**src/rtl/cnn1d_pkg.sv**
```systemverilog
// Shared constants for the 1-D CNN datapath.
package cnn1d_pkg;
  parameter int unsigned DATA_WIDTH = 16;
endpackage

```
**src/rtl/dense_layer_ctrl.sv**
```systemverilog
// Sequencer that walks one shared neuron across all outputs of a dense layer.
// Optional ReLU on collected results: define DENSE_LAYER_CTRL_RELU_EN.
module dense_layer_ctrl
  import cnn1d_pkg::*;
#(
  parameter int unsigned NUM_INPUTS  = 4,
  parameter int unsigned NUM_NEURONS = 4,
  parameter int unsigned ADDR_WIDTH  = (NUM_NEURONS > 1) ? $clog2(NUM_NEURONS) : 1
) (
  input  logic                                   clk,
  input  logic                                   rst,
  output logic                                   layer_ready_in,
  input  logic                                   layer_valid_in,
  input  logic [NUM_INPUTS-1:0][DATA_WIDTH-1:0]  layer_data_in,
  output logic                                   wt_rd_en,
  output logic [ADDR_WIDTH-1:0]                  wt_rd_addr,
  input  logic [NUM_INPUTS-1:0][DATA_WIDTH-1:0]  wt_rd_weights,
  input  logic [DATA_WIDTH-1:0]                  wt_rd_bias,
  input  logic                                   nrn_ready_in,
  output logic                                   nrn_valid_in,
  output logic [NUM_INPUTS-1:0][DATA_WIDTH-1:0]  nrn_data_in,
  output logic [NUM_INPUTS-1:0][DATA_WIDTH-1:0]  nrn_weights,
  output logic [DATA_WIDTH-1:0]                  nrn_bias,
  input  logic                                   nrn_valid_out,
  input  logic [DATA_WIDTH-1:0]                  nrn_data_out,
  output logic                                   nrn_ready_out,
  input  logic                                   layer_ready_out,
  output logic                                   layer_valid_out,
  output logic [NUM_NEURONS-1:0][DATA_WIDTH-1:0] layer_data_out
);

  localparam int unsigned CntWidth = $clog2(NUM_NEURONS + 1);
  localparam logic [ADDR_WIDTH-1:0] LastIdx = ADDR_WIDTH'(NUM_NEURONS - 1);
  localparam logic [CntWidth-1:0] AllDone = CntWidth'(NUM_NEURONS);

  typedef enum logic [2:0] {StIdle, StFetch, StLoad, StIssue, StDrain, StOut} state_e;

  state_e state_q, state_d;
  logic [ADDR_WIDTH-1:0] issue_cnt_q, issue_cnt_d;
  logic [CntWidth-1:0] collect_cnt_q, collect_cnt_d;
  logic [NUM_INPUTS-1:0][DATA_WIDTH-1:0] in_buf_q, in_buf_d;
  logic [NUM_INPUTS-1:0][DATA_WIDTH-1:0] wt_buf_q, wt_buf_d;
  logic [DATA_WIDTH-1:0] bias_buf_q, bias_buf_d;
  logic [NUM_NEURONS-1:0][DATA_WIDTH-1:0] out_buf_q, out_buf_d;

  logic accept, issue_hs, collect;
  logic [DATA_WIDTH-1:0] result_stored;
  logic [ADDR_WIDTH-1:0] collect_idx;

  assign accept      = layer_valid_in & layer_ready_in;
  assign issue_hs    = nrn_valid_in & nrn_ready_in;
  assign collect     = nrn_valid_out & nrn_ready_out;
  assign collect_idx = collect_cnt_q[ADDR_WIDTH-1:0];

`ifdef DENSE_LAYER_CTRL_RELU_EN
  assign result_stored = nrn_data_out[DATA_WIDTH-1] ? '0 : nrn_data_out;
`else
  assign result_stored = nrn_data_out;
`endif

  always_ff @(posedge clk) begin
    if (rst) begin
      state_q       <= StIdle;
      issue_cnt_q   <= '0;
      collect_cnt_q <= '0;
      in_buf_q      <= '0;
      wt_buf_q      <= '0;
      bias_buf_q    <= '0;
      out_buf_q     <= '0;
    end else begin
      state_q       <= state_d;
      issue_cnt_q   <= issue_cnt_d;
      collect_cnt_q <= collect_cnt_d;
      in_buf_q      <= in_buf_d;
      wt_buf_q      <= wt_buf_d;
      bias_buf_q    <= bias_buf_d;
      out_buf_q     <= out_buf_d;
    end
  end

  // Results come back strictly in issue order, so a running count is the slot index.
  always_comb begin
    issue_cnt_d   = issue_cnt_q;
    collect_cnt_d = collect_cnt_q;
    in_buf_d      = in_buf_q;
    wt_buf_d      = wt_buf_q;
    bias_buf_d    = bias_buf_q;
    out_buf_d     = out_buf_q;
    if (accept) begin
      in_buf_d      = layer_data_in;
      issue_cnt_d   = '0;
      collect_cnt_d = '0;
    end
    if (state_q == StLoad) begin
      wt_buf_d   = wt_rd_weights;
      bias_buf_d = wt_rd_bias;
    end
    if (issue_hs) issue_cnt_d = issue_cnt_q + 1'b1;
    if (collect) begin
      out_buf_d[collect_idx] = result_stored;
      collect_cnt_d          = collect_cnt_q + 1'b1;
    end
  end

  always_comb begin
    state_d = state_q;
    case (state_q)
      StIdle:  if (accept) state_d = StFetch;
      StFetch: state_d = StLoad;
      StLoad:  state_d = StIssue;
      StIssue: if (issue_hs) state_d = (issue_cnt_q < LastIdx) ? StFetch : StDrain;
      StDrain: if (collect_cnt_d == AllDone) state_d = StOut;
      StOut:   if (layer_ready_out) state_d = StIdle;
      default: state_d = StIdle;
    endcase
  end

  always_comb begin
    layer_ready_in  = 1'b0;
    wt_rd_en        = 1'b0;
    nrn_valid_in    = 1'b0;
    nrn_ready_out   = 1'b0;
    layer_valid_out = 1'b0;
    case (state_q)
      StIdle:  layer_ready_in = ~rst;
      StFetch: begin
        wt_rd_en      = 1'b1;
        nrn_ready_out = 1'b1;
      end
      StLoad:  nrn_ready_out = 1'b1;
      StIssue: begin
        nrn_valid_in  = 1'b1;
        nrn_ready_out = 1'b1;
      end
      StDrain: nrn_ready_out = 1'b1;
      StOut:   layer_valid_out = 1'b1;
      default: ;
    endcase
  end

  assign wt_rd_addr     = issue_cnt_q;
  assign nrn_data_in    = in_buf_q;
  assign nrn_weights    = wt_buf_q;
  assign nrn_bias       = bias_buf_q;
  assign layer_data_out = out_buf_q;

endmodule

```
**config.mk**
```make
export PLATFORM = ihp-sg13g2
export DESIGN_NAME = dense_layer_ctrl
export DESIGN_NICKNAME = d
export VERILOG_FILES = /design/src/rtl/cnn1d_pkg.sv /design/src/rtl/dense_layer_ctrl.sv
export SDC_FILE = /design/constraint.sdc
export NUM_CORES = 1
export LEC_CHECK = 0
export BUFFER_PORTS_ARGS = -buffer_cell sg13g2_buf_4
export CORE_MARGIN = 24
export CORE_UTILIZATION = 30
export DETAILED_ROUTE_END_ITERATION = 10
export PLACE_DENSITY = 0.65
export SLEW_MARGIN = 10
export SYNTH_ARGS = -nofsm -noshare
export SYNTH_HDL_FRONTEND = slang
export SYNTH_SLANG_ARGS = --single-unit
export TNS_END_PERCENT = 100
```
**constraint.sdc**
```tcl
create_clock -name clk -period 1.3 [get_ports clk]
set_input_delay 0.065 -clock clk [delete_from_list [all_inputs] [get_ports clk]]
set_output_delay 0.065 -clock clk [all_outputs]
set_load 0.1 [all_outputs]
```
==> impl_metrics.json, run 1 <==
{
  "htree_levels": 2,
  "rsz0062_at_grt": "false",
  "synth_cells": 982,
  "fin_crit_ps": 1190,
  "fp.dieW_um": 288,
  "worst_path_max_delay_cell": "dfrbpq_1",
  "finalSetupViolations": 0,
  "required_ps": 1470,
  "clock_path_buffers": 3,
  "ios": 381,
  "worst_slew_pin_slew_ps": 219,
  "r2r_cells": 8,
  "cts_tree": "built",
  "cts_buffers": 32,
  "drtAntennaViolNets": 0,
  "synth.distinct_cells": 30,
  "ys_ff_latch": 216,
  "clock_sinks": 216,
  "fin_cells": 1817,
  "synth_area_sq_um": 17200,
  "max_freq_mhz": 839,
  "power_density_nw_per_um2": 816,
  "grt_max_degree": 9,
  "clock_skew_ps": 6.82,
  "use_metal4": 0.00270,
  "wl_per_cell_um": 28.3,
  "grt_use_metal3": 0.128,
  "dp_hpwl_um": 40500,
  "io_buffer_count": 380,
  "yosysTopAreaCell": "dfrbpq_1",
  "path_class": "flop to flop",
  "p_sw_w": 0.00736,
  "r2r_start": "state_q[2]$_SDFFE_PP0P_",
  "ys_warn_count": 1,
  "drt_wl_total_um": 51500,
  "antenna_found_initial": 0,
  "status": "completed",
  "arrival_ps": 1360,
  "die_h_um": 288,
  "startpoint_type": "flop",
  "taps": 0,
  "clock_latency_ps": 300,
  "vias_per_cell": 5.07,
  "worst_path_largest_cell_delay_ps": 190,
  "vias": 9211,
  "core_sq_um": 56100,
  "p_total_w": 0.0234,
  "rows": 62,
  "finalHoldViolCount": 0,
  "initial_core_util": 0.307,
  "grt_pass1_wl_um": 74700,
  "worstHoldPathCells": 4,
  "yosysSeqAreaShare": 0.614,
  "r2r_slack_ps": 110,
  "internal_power_w": 0.0160,
  "final_net_count": 1984,
  "timing.final.crit_share": 0.917,
  "cts_root_buf": "buf_8",
  "grt_remaining_overflow": 0,
  "drtIter0Drc": 445,
  "ys_dominant_reg_cell": "dfrbpq_1",
  "die-area_sq_um": 82800,
  "maxCapViolCount": 0,
  "r2r-end": "layer_data_out[25]$_SDFFE_PP0P_",
  "combPwrFrac": 0.317,
  "layout-drive-gt1-share": 0.281,
  "hold_path.startpoint": "nrn_ready_in",
  "path_cells": "or3_2 -> and3_2 -> buf_8 -> nand3_1 -> buf_1 -> buf_2 -> nand2_1 -> a21oi_2",
  "hp-class": "input pin to flop",
  "use_metal2": 0.194,
  "syn_area_per_cell_sq_um": 17.6,
  "antenna_cells": 0,
  "slew_violations": 0,
  "drtPass1Iterations": 4,
  "synth.top_cell.area_share": 0.614,
  "synth_area_leaders": "dfrbpq_1, nand2_1, a21oi_1",
  "max-slew-margin-rel": 0.913,
  "gp_congestion": 0.579,
  "clk_pin_slew_worst_paths_ps": 30,
  "hold_end": "wt_rd_addr[0]$_SDFFE_PP0P_",
  "drv_fanout": 0,
  "switching_share": 0.315,
  "track_usage": 0.0795,
  "irDropWorstVdd_mv": 23.1,
  "dp.cells": 1621,
  "grt-busiest-layer": "Metal2",
  "drcViolationCount": 0,
  "p_leak_nw": 1990,
  "end_kind": "flop",
  "p_seq_frac": 0.457,
  "cp_max_fo": 8,
  "grt_pass1_vias": 9682,
  "syn2layout_area_growth_pct": 66.3,
  "clkPwrFrac": 0.227
}
## per-stage QoR
step	setup slack, ps	util	cell area (sq um)	hold WS (ps)	TNS, ps
5_1_grt	0.841	0.511	28700	18.4	0
4_1_cts	55.9	0.510	28600	19.1	0
2_1_floorplan	-51.5	-	18800	161	-74.3
3_5_place_dp	-61.2	0.438	24600	226	-61.2
3_3_place_gp	-57.1	0.438	24600	224	-57.1
6_report	108	0.511	28700	40.4	0
## cells in the final DEF, fill, tap and decap left out, types with 2 or more instances in the layout
master	n
o21ai_1	68
dfrbpq_1	214
dlygate4sd3_1	162
buf_1	68
nor2b_1	3
dfrbpq_2	2
a221oi_1	2
nand2b_1	2
and3_1	3
buf_2	27
inv_1	4
nand3_1	7
nand2_2	24
buf_4	388
nand2_1	400
buf_16	28
buf_8	23
a21oi_1	139
a21oi_2	10
a21o_1	2
and2_1	5
nor2_1	5
tiehi	216
and3_2	2
nor2_2	2
## cell type report
type,instances,area (sq um)
inverters,5,39.9
multi-input cells,684,5640
tie cells,216,1570
flip-flops and latches,216,10600
repair buffers,663,9440
clock buffers,33,1390
fillers,3017,27500
## power by group through the flow
stage | Clock, W | Combinational (W) | Sequential (W)
2_1_floorplan | 0 | 0.00185 | 0.0137
5_1_grt | 0.00565 | 0.00779 | 0.0107
4_1_cts | 0.00541 | 0.00737 | 0.0107
3_5_place_dp | 0 | 0.00704 | 0.0107
6_report | 0.00531 | 0.00740 | 0.0107
3_3_place_gp | 0 | 0.00701 | 0.0107
## what timing repair did
action                     in CTS  in global routing
gates resized for setup         2                 13
setup endpoints to repair       1                 24
pin swaps                       0                  2
setup buffers                   0                  1
hold buffers                  162                  0
hold endpoints to repair      211                  0
## flip-flops by register name (all words and copies together), names as in the netlist
name	flops
nrn_data_in	64
nrn_weights	64
nrn_bias	16
collect_cnt_q	3
layer_data_out	64
wt_rd_addr	2
state_q	3
## worst max-delay path, delay by kind of cell (launching register included)
kind            cells  cell delay (ps)
compound gates      1               70
simple gates        4              470
flops               1              190
buf+inv             3              330
## metal layers
layer / routed length (um) / share of wire
Metal2: 27000 / 0.52
Metal3: 23100 / 0.45
Metal4: 1390 / 0.027
Metal5: 0 / 0
## cell usage after synthesis (2+ instances only)
cell type and instances:
dfrbpq_1 216, nand2b_1 2, and3_1 3, a21oi_2 10, and3_2 2, nand2_2 22, a21o_1 2, and2_1 6
nor3_1 2, nand3_1 7, buf_16 5, nor2b_1 3, nand2_1 402, inv_1 5, a221oi_1 2, buf_4 5
o21ai_1 68, buf_1 32, a21oi_1 139, buf_2 23, nor2_1 7, buf_8 11
## worst max path at each step
stage | start | endpoint | slack (ps) | cells past startpoint
floorplan | state_q[1]$_SDFFE_PP0P_ | wt_rd_addr[1]$_SDFFE_PP0P_ | -50 | 6
global placement | state_q[2]$_SDFFE_PP0P_ | state_q[0]$_SDFFE_PP0P_ | -60 | 7
detailed placement | state_q[2]$_SDFFE_PP0P_ | state_q[0]$_SDFFE_PP0P_ | -60 | 7
CTS | state_q[2]$_SDFFE_PP0P_ | state_q[0]$_SDFFE_PP0P_ | 60 | 7
global route | state_q[2]$_SDFFE_PP0P_ | nrn_data_in[50]$_SDFFE_PP0P_ | 0.8 | 8
finish | state_q[2]$_SDFFE_PP0P_ | layer_data_out[25]$_SDFFE_PP0P_ | 110 | 8
## logic make-up after synthesis
group                  synth area share
AO/OA/AOI/OAI                     0.121
XOR/XNOR                       0.000842
buffers and inverters            0.0596
flip-flops                        0.614
multiplexers                    0.00105
other                          0.000421
AND/OR/NAND/NOR                   0.203
No activity file was read; power rests on OpenSTA's default activity.
==> run 2: changes to the inputs <==
--- a/config.mk
+++ b/config.mk
@@ -5,7 +5,7 @@
 export SDC_FILE = /design/constraint.sdc
 export NUM_CORES = 1
 export LEC_CHECK = 0
-export BUFFER_PORTS_ARGS = -buffer_cell sg13g2_buf_4
+export BUFFER_PORTS_ARGS = -buffer_cell sg13g2_buf_2
 export CORE_MARGIN = 24
 export CORE_UTILIZATION = 30
 export DETAILED_ROUTE_END_ITERATION = 10
==> impl_metrics.json, run 2 (same netlist as run 1, synthesis figures left out) <==
{
  "cp_max_fo": 8,
  "required_ps": 1470,
  "syn2layout_area_growth_pct": 53.5,
  "die-area_sq_um": 82800,
  "irDropWorstVdd_mv": 18.1,
  "clk_pin_slew_worst_paths_ps": 30,
  "holdWs_ps": 34.2,
  "power_density_nw_per_um2": 860,
  "taps": 0,
  "multiInputGateArea_sq_um": 5640,
  "grt_max_degree": 9,
  "max_freq_mhz": 823,
  "startpoint_type": "flop",
  "gp_congestion": 0.581,
  "status": "completed",
  "clock_latency_ps": 310,
  "track_usage": 0.0788,
  "dp.cells": 1626,
  "nFillCells": 3246,
  "initial_core_util": 0.307,
  "path_class": "flop to flop",
  "timing.final.crit_share": 0.935,
  "p_leak_nw": 2050,
  "final_common_cell": "buf_2",
  "drtPass1Iterations": 5,
  "hp-class": "input pin to flop",
  "ios": 381,
  "drtIter0Drc": 473,
  "finalHoldViolCount": 0,
  "arrival_ps": 1380,
  "cts_root_buf": "buf_8",
  "vias_per_cell": 5.10,
  "vias": 9281,
  "final_net_count": 1986,
  "cts_buffers": 32,
  "cts_setup_buffers": 0,
  "drt_wl_total_um": 52200,
  "clock_sinks": 216,
  "slew_violations": 0,
  "finalSetupViolations": 0,
  "grt_remaining_overflow": 0,
  "max-slew-margin-rel": 0.899,
  "fin_cells": 1819,
  "io_buffer_count": 380,
  "drv_fanout": 0,
  "antenna_found_initial": 0,
  "worst_slew_pin_slew_ps": 253,
  "antenna_cells": 0,
  "die_h_um": 288,
  "clock_skew_ps": 12.4,
  "post-route-util": 0.471,
  "layout-drive-gt1-share": 0.274,
  "design_area_sq_um": 26500,
  "end_kind": "flop",
  "most-common-layout-cells": "buf_2, nand2_1, tiehi",
  "regArea_sq_um": 10600,
  "place_area_sq_um": 22400,
  "drcViolationCount": 0,
  "grt_pass1_vias": 9574,
  "dp_hpwl_um": 39600,
  "wl_per_cell_um": 28.7,
  "htree_levels": 2,
  "rows": 62,
  "fin_crit_ps": 1220,
  "fp.dieW_um": 288,
  "rsz0062_at_grt": "true",
  "grt_pass1_wl_um": 73700,
  "maxCapViolCount": 0,
  "core_sq_um": 56100,
  "cts_tree": "built",
  "tns_ps": 0,
  "clock_path_buffers": 3,
  "drtAntennaViolNets": 0
}
-- run 2: cell count changes in the layout (fill, tap and decap cells not counted), sizes merged --
cell / change
buf: +4
dlygate4sd3: -2
-- run 2: repair_timing --
action                                  4_1_cts  5_1_grt
pin swaps                                     0        0
endpoints found under the hold margin       208        0
cloned                                        0        0
gates resized for setup                       3        8
hold buffers                                160        0
endpoints found under the setup margin       20       16
-- run 2: routing by layer --
layer   share of wire  wire, um  track usage
Metal2           0.53     27500        0.195
Metal3           0.44     23100        0.125
Metal4          0.032      1670      0.00265
Metal5        0.00023        12            0
-- run 2: cell type report --
class / instances / share of cell area
multi-input combinational: 684 / 0.213
clock buffer: 33 / 0.0525
tie: 216 / 0.0593
sequential: 216 / 0.400
inverter: 5 / 0.00151
timing repair buffer: 665 / 0.273
-- run 2: worst paths after layout --
kind | from | to | slack [ps] | cells after the start
worst min register to register | nrn_data_in[31]$_SDFFE_PP0P_ | nrn_data_in[31]$_SDFFE_PP0P_ | 290 | 2
worst max-delay path | state_q[2]$_SDFFE_PP0P_ | layer_data_out[49]$_SDFFE_PP0P_ | 80 | 6
worst max register to register | state_q[2]$_SDFFE_PP0P_ | layer_data_out[49]$_SDFFE_PP0P_ | 80 | 6
worst min-delay path | layer_ready_out | state_q[2]$_SDFFE_PP0P_ | 30 | 3
-- run 2: power by group --
group          switching [W]  internal, W  total [W]
logic                0.00508      0.00168    0.00676
registers           0.000338       0.0103     0.0107
clock network        0.00194      0.00339    0.00534
-- run 2: through the flow --
step	setup slack [ps]	total power (W)
after floorplan	-51.5	0.0155
after detailed placement	-104	0.0171
after global placement	53.6	0.0170
after global routing	-4.35	0.0235
final	84.7	0.0227
after CTS	25.0	0.0228
-- run 2: critical path, cell delays in order (launching register included) --
cell and delay (ps):
dfrbpq_1 200, or3_2 130, and3_2 200, and3_1 240
buf_2 160, nand2_1 70, a21oi_1 80
==> run 3: changes to the inputs <==
--- a/config.mk
+++ b/config.mk
@@ -5,11 +5,14 @@
 export SDC_FILE = /design/constraint.sdc
 export NUM_CORES = 1
 export LEC_CHECK = 0
-export BUFFER_PORTS_ARGS = -buffer_cell sg13g2_buf_2
+export BUFFER_PORTS_ARGS = -buffer_cell sg13g2_buf_1
+export CAP_MARGIN = 10
+export CELL_PAD_IN_SITES_DETAIL_PLACEMENT = 1
+export CELL_PAD_IN_SITES_GLOBAL_PLACEMENT = 2
 export CORE_MARGIN = 24
 export CORE_UTILIZATION = 30
 export DETAILED_ROUTE_END_ITERATION = 10
-export PLACE_DENSITY = 0.65
+export PLACE_DENSITY = 0.89
 export SLEW_MARGIN = 10
 export SYNTH_ARGS = -nofsm -noshare
 export SYNTH_HDL_FRONTEND = slang
==> impl_metrics.json, run 3 (same netlist as run 1, synthesis figures left out) <==
{
  "slew_violations": 0,
  "drv_fanout": 0,
  "dp.cells": 1626,
  "required_ps": 1460,
  "rsz0062_at_grt": "true",
  "layout-drive-gt1-share": 0.0753,
  "clock_skew_ps": 10.7,
  "rows": 62,
  "grt_max_degree": 9,
  "clock_sinks": 216,
  "final_common_cell": "buf_1",
  "cts_root_buf": "buf_8",
  "max_freq_mhz": 812,
  "arrival_ps": 1400,
  "hp-class": "input pin to flop",
  "taps": 0,
  "track_usage": 0.0873,
  "drtPass1Iterations": 4,
  "antenna_found_initial": 0,
  "core_sq_um": 56100,
  "drtIter0Drc": 328,
  "grt_pass1_wl_um": 81500,
  "fin_crit_ps": 1230,
  "setup_ws_ps": 67.9,
  "status": "completed",
  "vias_per_cell": 5.13,
  "timing.final.crit_share": 0.948,
  "initial_core_util": 0.307,
  "wl_per_cell_um": 31.4,
  "grt_remaining_overflow": 0,
  "syn2layout_area_growth_pct": 50.1,
  "vias": 9329,
  "drtAntennaViolNets": 0,
  "dp_hpwl_um": 42700,
  "max-slew-margin-rel": 0.802,
  "drcViolationCount": 0,
  "finalSetupViolations": 0,
  "path_class": "flop to flop",
  "startpoint_type": "flop",
  "grt_pass1_vias": 10000,
  "htree_levels": 2,
  "gp_congestion": 0.591,
  "io_buffer_count": 380,
  "fp.dieW_um": 288,
  "p_leak_nw": 1880,
  "worst_slew_pin_slew_ps": 498,
  "clk_pin_slew_worst_paths_ps": 30,
  "maxCapViolCount": 0,
  "cts_buffers": 32,
  "clock_latency_ps": 300,
  "cts_tree": "built",
  "drt_wl_total_um": 57200,
  "final_net_count": 1987,
  "end_kind": "flop",
  "die-area_sq_um": 82800,
  "ios": 381,
  "holdWs_ps": 20.9,
  "cp_max_fo": 8,
  "fin_cells": 1820,
  "irDropWorstVdd_mv": 15.7,
  "antenna_cells": 0,
  "most-common-layout-cells": "buf_1, nand2_1, tiehi",
  "die_h_um": 288,
  "clock_path_buffers": 3,
  "dp_slack_ps": 6.62,
  "finalHoldViolCount": 0,
  "power_density_nw_per_um2": 877
}
run 3: cell types whose count changed in the layout (fill, tap and decap cells not counted), moves of 3 or more:
cell and delta:
buf_2 -379, buf_1 +373, buf_4 +9, dlygate4sd3_1 -7, buf_8 +5, and2_1 -3, and2_2 +3
run 3: what timing repair did:
action / CTS / global route
hold buffers: 153 / 0
resized for setup: 0 / 24
hold endpoints to repair: 166 / 0
setup buffers: 0 / 8
setup endpoints to repair: 0 / 125
run 3: per-stage QoR:
stage | setup TNS (ps) | power (W) | instance area, sq um | util
after floorplan | -74.3 | 0.0155 | 18800 | -
after global placement | 0 | 0.0169 | 21800 | 0.389
after detailed placement | 0 | 0.0169 | 21800 | 0.389
after CTS | 0 | 0.0226 | 25700 | 0.458
after global routing | -329 | 0.0234 | 25900 | 0.461
final | 0 | 0.0227 | 25900 | 0.461
run 3: metal layers:
layer / part of all wire / vias to the layer above / global-route usage / wire length [um]
Metal4: 0.014 / 4 / 0.00177 / 792
Metal1: - / 4825 / - / -
Metal5: 0.00075 / - / 0 / 43
Metal3: 0.43 / 112 / 0.134 / 24600
Metal2: 0.56 / 4388 / 0.223 / 31800
run 3: path summary, 6_finish.rpt:
| path | endpoint | slack [ps] | startpoint | cells after the start |
|---|---|---|---|---|
| setup reg to reg | layer_data_out[58]$_SDFFE_PP0P_ | 70 | state_q[2]$_SDFFE_PP0P_ | 8 |
| hold reg to reg | nrn_data_in[24]$_SDFFE_PP0P_ | 290 | nrn_data_in[24]$_SDFFE_PP0P_ | 2 |
| hold / removal | layer_data_out[28]$_SDFFE_PP0P_ | 20 | nrn_data_out[12] | 3 |
| setup / recovery | layer_data_out[58]$_SDFFE_PP0P_ | 70 | state_q[2]$_SDFFE_PP0P_ | 8 |
run 3: critical path: stages, from the launching register on:
cell	delay, ps
dfrbpq_1	190
or3_2	200
and3_2	160
buf_1	90
nand3_1	50
buf_4	110
buf_4	140
nand2_2	70
a21oi_1	90
run 3: report_power, final:
part / switching, W / internal [W] / total, W
Combinational: 0.00515 / 0.00151 / 0.00666
Clock: 0.00197 / 0.00339 / 0.00537
Sequential: 0.000342 / 0.0103 / 0.0107
Total: 0.00746 / 0.0152 / 0.0227
run 3: area by class of cell:
cell class,count,area [sq um]
clock buffer,33,1390
fill,3901,30300
inverter,5,39.9
multi-input combinational,684,5650
sequential,216,10600
tie,216,1570
timing repair buffer,666,6640
